`config.mk`:
```
export PLATFORM = ihp-sg13g2
export DESIGN_NAME = mem_port_arbiter
export DESIGN_NICKNAME = d
export VERILOG_FILES = /design/src/rtl/mem_port_arbiter.sv
export SDC_FILE = /design/constraint.sdc
export NUM_CORES = 1
export LEC_CHECK = 0
export ABC_CLOCK_PERIOD_IN_PS = 1000
export BUFFER_PORTS_ARGS = -buffer_cell sg13g2_buf_2
export CORE_MARGIN = 20
export CORE_UTILIZATION = 47
export DETAILED_ROUTE_END_ITERATION = 16
export MAX_ROUTING_LAYER = Metal4
export PLACE_DENSITY = 0.83
export SYNTH_ARGS = -nofsm -noshare
export SYNTH_HDL_FRONTEND = slang
export SYNTH_SLANG_ARGS = --single-unit
```
`constraint.sdc`:
```
create_clock -name clk -period 1 [get_ports clk]
set_input_delay 0 -clock clk [delete_from_list [all_inputs] [get_ports clk]]
set_output_delay 0 -clock clk [all_outputs]
set_load 0.01 [all_outputs]
```
`src/rtl/mem_port_arbiter.sv`:
```
// Shares one req/gnt/rvalid memory port between instruction fetch and the LSU.
// LSU wins ties unless IF has already waited through STARVE_MAX LSU grants.
module mem_port_arbiter #(
  parameter int unsigned AW         = 32,
  parameter int unsigned DW         = 32,
  parameter int unsigned STARVE_MAX = 4
) (
  input  logic            clk,
  input  logic            rst,
  // Instruction fetch
  input  logic            if_req_i,
  input  logic [AW-1:0]   if_addr_i,
  output logic            if_gnt_o,
  output logic            if_rvalid_o,
  output logic [DW-1:0]   if_rdata_o,
  // Load/store unit
  input  logic            lsu_req_i,
  input  logic            lsu_we_i,
  input  logic [DW/8-1:0] lsu_be_i,
  input  logic [AW-1:0]   lsu_addr_i,
  input  logic [DW-1:0]   lsu_wdata_i,
  output logic            lsu_gnt_o,
  output logic            lsu_rvalid_o,
  output logic [DW-1:0]   lsu_rdata_o,
  // Memory bus
  output logic            mem_req_o,
  output logic            mem_we_o,
  output logic [DW/8-1:0] mem_be_o,
  output logic [AW-1:0]   mem_addr_o,
  output logic [DW-1:0]   mem_wdata_o,
  input  logic            mem_gnt_i,
  input  logic            mem_rvalid_i,
  input  logic [DW-1:0]   mem_rdata_i,
  // Pipeline control
  output logic            fetch_wait_o,
  output logic            lsu_wait_o,
  output logic            proto_err_o
);

  localparam int unsigned BW = DW / 8;
  localparam int unsigned CW = $clog2(STARVE_MAX + 1);

  typedef enum logic [1:0] {StIdle, StIssue, StResp} state_e;

  state_e          state_q, state_d;
  logic            owner_if_q, owner_if_d;
  logic            we_q, we_d;
  logic [BW-1:0]   be_q, be_d;
  logic [AW-1:0]   addr_q, addr_d;
  logic [DW-1:0]   wdata_q, wdata_d;
  logic [CW-1:0]   starve_q, starve_d;
  logic            err_q, err_d;

  logic            arb_en, starved, win_if, win_lsu;
  logic            if_gnt, lsu_gnt, if_rvalid, lsu_rvalid;

  assign starved = (starve_q == CW'(STARVE_MAX));
  assign win_if  = if_req_i & (~lsu_req_i | starved);
  assign win_lsu = lsu_req_i & ~win_if;

  always_comb begin
    state_d    = state_q;
    owner_if_d = owner_if_q;
    we_d       = we_q;
    be_d       = be_q;
    addr_d     = addr_q;
    wdata_d    = wdata_q;
    arb_en     = 1'b0;
    if_gnt     = 1'b0;
    lsu_gnt    = 1'b0;
    if_rvalid  = 1'b0;
    lsu_rvalid = 1'b0;

    unique case (state_q)
      StIdle:  arb_en = 1'b1;
      StIssue: begin
        if (mem_gnt_i) begin
          if_gnt  = owner_if_q;
          lsu_gnt = ~owner_if_q;
          state_d = StResp;
        end
      end
      StResp: begin
        // Re-arbitrate on the response cycle so the bus sees no idle bubble.
        if (mem_rvalid_i) begin
          if_rvalid  = owner_if_q;
          lsu_rvalid = ~owner_if_q;
          arb_en     = 1'b1;
        end
      end
      default: state_d = StIdle;
    endcase

    if (arb_en) begin
      if (win_if || win_lsu) begin
        state_d    = StIssue;
        owner_if_d = win_if;
        addr_d     = win_if ? if_addr_i : lsu_addr_i;
        we_d       = win_lsu & lsu_we_i;
        be_d       = win_if ? {BW{1'b1}} : lsu_be_i;
        wdata_d    = win_if ? '0 : lsu_wdata_i;
      end else begin
        state_d = StIdle;
      end
    end
  end

  always_comb begin
    starve_d = starve_q;
    if (!if_req_i || if_gnt) begin
      starve_d = '0;
    end else if (lsu_gnt && !starved) begin
      starve_d = starve_q + 1'b1;
    end
  end

  // Stray bus events are flagged and otherwise dropped.
  assign err_d = err_q | (mem_rvalid_i & (state_q != StResp))
                       | (mem_gnt_i & (state_q != StIssue));

  always_ff @(posedge clk) begin
    if (rst) begin
      state_q    <= StIdle;
      owner_if_q <= 1'b0;
      we_q       <= 1'b0;
      be_q       <= '0;
      addr_q     <= '0;
      wdata_q    <= '0;
      starve_q   <= '0;
      err_q      <= 1'b0;
    end else begin
      state_q    <= state_d;
      owner_if_q <= owner_if_d;
      we_q       <= we_d;
      be_q       <= be_d;
      addr_q     <= addr_d;
      wdata_q    <= wdata_d;
      starve_q   <= starve_d;
      err_q      <= err_d;
    end
  end

  // Outputs are forced low while reset is held, even before the state register clears.
  assign mem_req_o    = ~rst & (state_q == StIssue);
  assign mem_we_o     = ~rst & we_q;
  assign mem_be_o     = rst ? '0 : be_q;
  assign mem_addr_o   = rst ? '0 : addr_q;
  assign mem_wdata_o  = rst ? '0 : wdata_q;

  assign if_gnt_o     = ~rst & if_gnt;
  assign lsu_gnt_o    = ~rst & lsu_gnt;
  assign if_rvalid_o  = ~rst & if_rvalid;
  assign lsu_rvalid_o = ~rst & lsu_rvalid;
  assign if_rdata_o   = if_rvalid_o ? mem_rdata_i : '0;
  assign lsu_rdata_o  = lsu_rvalid_o ? mem_rdata_i : '0;
  assign proto_err_o  = ~rst & err_q;

  assign fetch_wait_o = if_req_i & ~if_gnt_o;
  assign lsu_wait_o   = lsu_req_i & ~lsu_gnt_o;

endmodule

```
==> reports/results.ini, run 1 <==
[run_status]
status = finished with violations
violations = fanout limit, setup timing

[power_and_ir_drop]
combPwrFrac_pct = 20.7
seq_power_share_pct = 54.6
swShare_pct = 20.8
p_int_mw = 6.62
total_power_mw = 8.35
switchingPower_mw = 1.73
p_leak_nw = 320
vdd_ir_drop_max_uv = 10600
power.density_nw_per_um2 = 583
power.share.clock_pct = 24.6

[sta]
fin_hold_ws_ns = 0.0579
period_minus_slack_ns = 1.24
rsz0062_at_grt = yes
setup_viol = 137
fmax_mhz = 807
setup_ws_ns = -0.239
slew_headroom_pct = 91.8
drv_fanout = 1
slew_viol_final = 0
worstMarginPinSlew_ns = 0.205
hold_violations = 0
fin_crit_sh_pct = 124
fin_skew_ns = 0.00389

[worst_setup_path]
cp_max_fo = 8
endpoint_kind = primary output
required_ns = 1.00
worstSetupPathType = flip-flop to primary output
crit_arrival_ns = 1.24
critical_path.startpoint_type = flip-flop

[clocking]
path_clk_slew_ns = 0.03
clock-sinks = 76
insertion_delay_ns = 0.33
ctsRootBufferMaster = buf_4
cts_inserted_buffers = 17
cts_tree = done
clk_path_buf_depth = 2
h-tree-depth = 4

[global_route]
grt_pass1_vias = 5858
grt_overflow = 0
antenna_found_initial = 0
grt_pass1_wl_mm = 44.7
grt_max_degree = 17
gr-usage-all-layers_pct = 19.0

[synthesis]
ys_types = 32
yosysSeqAreaShare_pct = 45.5
synthCells = 549
synth-seq-cells = 76
syn_area_um2 = 8190
syn_area_per_cell_um2 = 14.9
ys.flop_type = dfrbpq_1
yosysWarnings = 1

[final_layout]
antenna_cells = 0
nFillCells = 582
syn_to_final_growth_pct = 75.2
drive_gt1_share_pct = 34.7
nNetsFinal = 1225
utilization_pct = 84.8

[placement]
place_hpwl_mm = 20.9
gp_congestion = 0.757
place.port_buffers = 279

[floorplanning]
n_tap_cell = 0
dieArea_um2 = 29600
rows = 34
core_um2 = 16900
io_pins = 280
die_w_um = 172
initial_core_util_pct = 48.4
die_height_um = 172

[drt]
antenna_left = 0
dr.pass1.iters = 5
drtIter0Drc = 460
vias = 6196
vias_per_cell = 5.69
drc = 0
wl_per_cell_um = 30.1
wl_mm = 32.7

[flow_run]
max_cap_violations = 0

[worst_hold_path]
holdCritPathClass = primary input to flip-flop

[cells in the final DEF, fill, tap and decap left out, types with 6 or more instances in the layout]
master         netlist  routed
nor2b_1             73      73
tiehi                1      76
nor3_2               2       6
buf_8               15      46
nand3_1             32      32
buf_2               13     298
and2_1              68      67
a21oi_1            103     100
buf_1               16      49
o21ai_1             41      41
inv_1                6      10
nand2_1             68      68
dlygate4sd3_1        0     107
dfrbpq_1            76      74
buf_16               1       6
[Yosys cell counts (all sizes together), types with 2 or more instances]
cell type  count  area, µm²
a21o           2       25.4
a21oi        103        934
and2          68        617
buf           51        720
dfrbpq        76       3720
inv            8       58.1
nand2         69        504
nand2b         4       41.7
nand3         32        290
nand3b         2       25.4
nor2           6       47.2
nor2b         74        675
nor3           6       68.9
o21ai         41        372
[state kept, by name, summed over array words and instances, names as in the netlist]
name and flops:
addr_q 32, be_q 4, err_q 1, owner_if_q 1, starve_q 3, state_q 2
wdata_q 32, we_q 1
[stage by stage]
step / instance area [µm²] / TNS, ns / setup slack (ns) / std cells
6_report: 14300 / -15.40 / -0.239 / 1088
4_1_cts: 14100 / -11.66 / -0.182 / 1087
3_5_place_dp: 11400 / -2.50 / -0.115 / 938
3_3_place_gp: 11400 / -0.837 / -0.0633 / 937
2_1_floorplan: 8730 / 0 / 0.129 / 624
5_1_grt: 14300 / -24.24 / -0.301 / 1088
[worst paths after layout]
| kind | from | end | slack [ns] | cells after the start |
|---|---|---|---|---|
| worst max-delay path | state_q[1]$_SDFFE_PP0P_ | if_rdata_o[4] | -0.24 | 7 |
| worst min-delay path | rst | wdata_q[20]$_SDFFE_PP0P_ | 0.06 | 3 |
| worst max register to register | state_q[1]$_SDFFE_PP0P_ | starve_q[1]$_SDFFE_PP0P_ | -0.15 | 8 |
| worst min register to register | wdata_q[8]$_SDFFE_PP0P_ | wdata_q[8]$_SDFFE_PP0P_ | 0.30 | 2 |
[power by group through the flow]
stage / registers (mW) / logic [mW] / clock network [mW]
6_report: 4.56 / 1.73 / 2.06
5_1_grt: 4.58 / 1.85 / 2.20
4_1_cts: 4.55 / 1.62 / 2.07
3_5_place_dp: 4.59 / 1.25 / 0
3_3_place_gp: 4.58 / 1.21 / 0
2_1_floorplan: 4.56 / 0.723 / 0
[routing by layer]
metal   vias up  wire (µm)  GRT usage (%)
Metal4        0       2840           1.12
Metal5        -          0              -
Metal2     2952      18400           39.9
Metal1     2871          -              -
Metal3      373      11500           16.7
[what timing repair did]
item / 4_1_cts / 5_1_grt
endpoints found under the setup margin: 129 / 145
hold buffers: 107 / 0
hold endpoints to repair: 76 / 0
pin swaps: 31 / 51
setup buffers: 21 / 8
gates resized for setup: 51 / 28
[area by class of cell]
| class | instances | area [µm²] | share of cell area (%) |
|---|---|---|---|
| repair buffers | 494 | 5840 | 40.8 |
| flip-flops and latches | 76 | 3730 | 26.0 |
| inverters | 8 | 58.1 | 0.405 |
| clock buffers | 17 | 392 | 2.73 |
| clock inverters | 4 | 21.8 | 0.152 |
| tie cells | 76 | 552 | 3.85 |
| multi-input cells | 413 | 3740 | 26.1 |
[kinds of logic after synthesis]
logic type | after synthesis | share of synthesized area (%)
AO/OA/AOI/OAI | 146 | 16.3
buffers and inverters | 59 | 9.51
flip-flops | 76 | 45.5
other | 1 | 0.0887
XOR/XNOR | 2 | 0.355
AND/OR/NAND/NOR | 265 | 28.3
[critical path, stage by stage, from the launching register on]
cell	delay, ns
dfrbpq_1	0.19
buf_2	0.09
nand2b_2	0.09
nor3_2	0.11
buf_8	0.13
buf_16	0.08
and2_1	0.11
buf_2	0.12
Power figures use the tool's default switching activity.
==> inputs of run 2 (changes only) <==
--- a/config.mk
+++ b/config.mk
@@ -12,6 +12,7 @@
 export DETAILED_ROUTE_END_ITERATION = 16
 export MAX_ROUTING_LAYER = Metal4
 export PLACE_DENSITY = 0.83
+export SKIP_LAST_GASP = 1
 export SYNTH_ARGS = -nofsm -noshare
 export SYNTH_HDL_FRONTEND = slang
 export SYNTH_SLANG_ARGS = --single-unit
==> reports/results.ini, run 2 (synthesis gave the netlist of run 1 again) <==
[power_and_ir_drop]
combPwrFrac_pct = 24.9  ; +4.2 points
p_leak_nw = 299  ; -6.5%
p_int_mw = 6.94  ; +4.8%
vdd_ir_drop_max_uv = 20700  ; +96%
power.density_nw_per_um2 = 576  ; -1.1%
seq_power_share_pct = 51.7  ; -2.9 points
swShare_pct = 21.7  ; +0.89 points
total_power_mw = 8.86  ; +6.0%
power.share.clock_pct = 23.4  ; -1.2 points
switchingPower_mw = 1.92  ; +11%

[global_route]
antenna_found_initial = 0  ; unchanged
grt_max_degree = 17  ; unchanged
grt_overflow = 0  ; unchanged
grt_pass1_wl_mm = 44.2  ; -1.0%
gr-usage-all-layers_pct = 18.8  ; -0.19 points
grt_pass1_vias = 5870  ; +0.20%

[sta]
setup_ws_ns = -0.241  ; -0.00187 ns
drv_fanout = 1  ; unchanged
fmax_mhz = 806  ; -0.15%
slew_viol_final = 0  ; unchanged
hold_violations = 0  ; unchanged
slew_headroom_pct = 88.7  ; -3.1 points
setup_viol = 145  ; +5.8%
rsz0062_at_grt = yes
fin_crit_sh_pct = 124  ; +0.19 points
fin_skew_ns = 0.00332  ; -0.000570 ns
worstMarginPinSlew_ns = 0.283  ; +0.0789 ns
period_minus_slack_ns = 1.24  ; +0.00187 ns

[placement]
place.port_buffers = 279  ; unchanged
dp_cells = 938  ; unchanged
place_hpwl_mm = 20.9  ; unchanged
gp_congestion = 0.757  ; unchanged

[final_layout]
antenna_cells = 0  ; unchanged
nNetsFinal = 1237  ; +0.98%
stdcell_count = 1100  ; +1.1%
drive_gt1_share_pct = 41.1  ; +6.3 points
layout_common_cells = 290 x buf_2, 108 x dlygate4sd3_1, 76 x tiehi, 73 x dfrbpq_1, 72 x nor2b_1
reg_top3 = addr_q: 32 flops, wdata_q: 32 flops, be_q: 4 flops
nFillCells = 428  ; -26%
syn_to_final_growth_pct = 87.7
layout_commonest_cell = buf_2

[drt]
wl_per_cell_um = 31.9  ; +6.0%
antenna_left = 0  ; unchanged
dr.pass1.iters = 5  ; unchanged
drtIter0Drc = 506  ; +10%
wl_mm = 35.1  ; +7.2%
drc = 0  ; unchanged
vias = 6439  ; +3.9%
vias_per_cell = 5.85  ; +2.8%

[floorplanning]
dieArea_um2 = 29600  ; unchanged
rows = 34  ; unchanged
io_pins = 280  ; unchanged
die_w_um = 172  ; unchanged
core_um2 = 16900  ; unchanged
die_height_um = 172  ; unchanged
initial_core_util_pct = 48.4  ; unchanged
n_tap_cell = 0  ; unchanged

[worst_setup_path]
r2r_setup_slack_ns = -0.19  ; -0.04 ns
cp_max_fo = 6  ; -2
endpoint_kind = primary output
worstSetupPathType = flip-flop to primary output
required_ns = 1.00  ; about the same
crit_arrival_ns = 1.24  ; about the same
critical_path.startpoint_type = flip-flop

[clocking]
ctsRootBufferMaster = buf_4
path_clk_slew_ns = 0.03  ; about the same
cts_inserted_buffers = 17  ; unchanged
h-tree-depth = 4  ; unchanged
clock-sinks = 76  ; unchanged
cts_tree = done
insertion_delay_ns = 0.33  ; about the same
clk_path_buf_depth = 2  ; unchanged

[run_status]
violations = fanout limit, setup timing
status = finished with violations

[worst_hold_path]
holdCritPathClass = primary input to flip-flop

[flow_run]
max_cap_violations = 0  ; unchanged

==> run 2: cell type report <==
class	count	area [µm²]	area share [%]
Clock inverter	4	21.8	0.142
Sequential cell	76	3730	24.3
Timing Repair Buffer	506	6540	42.5
Inverter	8	58.1	0.378
Clock buffer	17	392	2.55
Tie cell	76	552	3.59
Multi-Input combinational cell	413	4080	26.6
==> run 2: layer usage <==
layer	part of all wire [%]	GRT usage, %	wire length [µm]	vias up
Metal1	-	-	-	2905
Metal4	8.4	1.40	2940	0
Metal3	35	16.9	12200	395
Metal2	57	38.8	19900	3139
Metal5	0	-	0	-
==> run 2: worst paths after layout <==
kind | start | to | cells past startpoint
hold reg to reg | wdata_q[8]$_SDFFE_PP0P_ | wdata_q[8]$_SDFFE_PP0P_ | 2
setup reg to reg | state_q[1]$_SDFFE_PP0P_ | starve_q[0]$_SDFFE_PP0P_ | 9
hold / removal | rst | wdata_q[20]$_SDFFE_PP0P_ | 3
setup / recovery | state_q[1]$_SDFFE_PP0P_ | if_rdata_o[25] | 7
==> run 2: stage by stage <==
stage | area [µm²] | setup TNS (ns) | utilization [%] | hold WS, ns | setup WS (ns)
after floorplan | 8730 | 0 | - | 0.0707 | 0.129
after global placement | 11400 | -0.837 | 67.2 | 0.168 | -0.0633
after CTS | 14000 | -11.88 | 82.9 | 0.0479 | -0.182
final | 15400 | -19.89 | 90.9 | 0.0757 | -0.241
after global routing | 15400 | -28.79 | 90.9 | 0.0781 | -0.312
after detailed placement | 11400 | -2.50 | 67.3 | 0.170 | -0.115
==> run 2: critical path, cell delays in order, from the launching register on <==
cell	delay, ns
dfrbpq_2	0.20
buf_8	0.07
nand2b_2	0.09
nor3_2	0.12
buf_8	0.14
buf_16	0.09
and2_1	0.11
buf_2	0.10
==> run 2: power groups by stage <==
stage | Sequential (mW) | Combinational, mW | Clock [mW]
6_report | 4.58 | 2.21 | 2.07
2_1_floorplan | 4.56 | 0.723 | 0
4_1_cts | 4.55 | 1.61 | 2.07
3_5_place_dp | 4.59 | 1.25 | 0
3_3_place_gp | 4.58 | 1.21 | 0
5_1_grt | 4.59 | 2.32 | 2.20
==> run 2: repair_timing <==
| action | in CTS | in global routing |
|---|---|---|
| resized for setup | 44 | 141 |
| pin swaps | 28 | 119 |
| endpoints found under the setup margin | 129 | 145 |
| hold endpoints to repair | 76 | 0 |
| setup buffers | 21 | 19 |
| hold buffers | 108 | 0 |
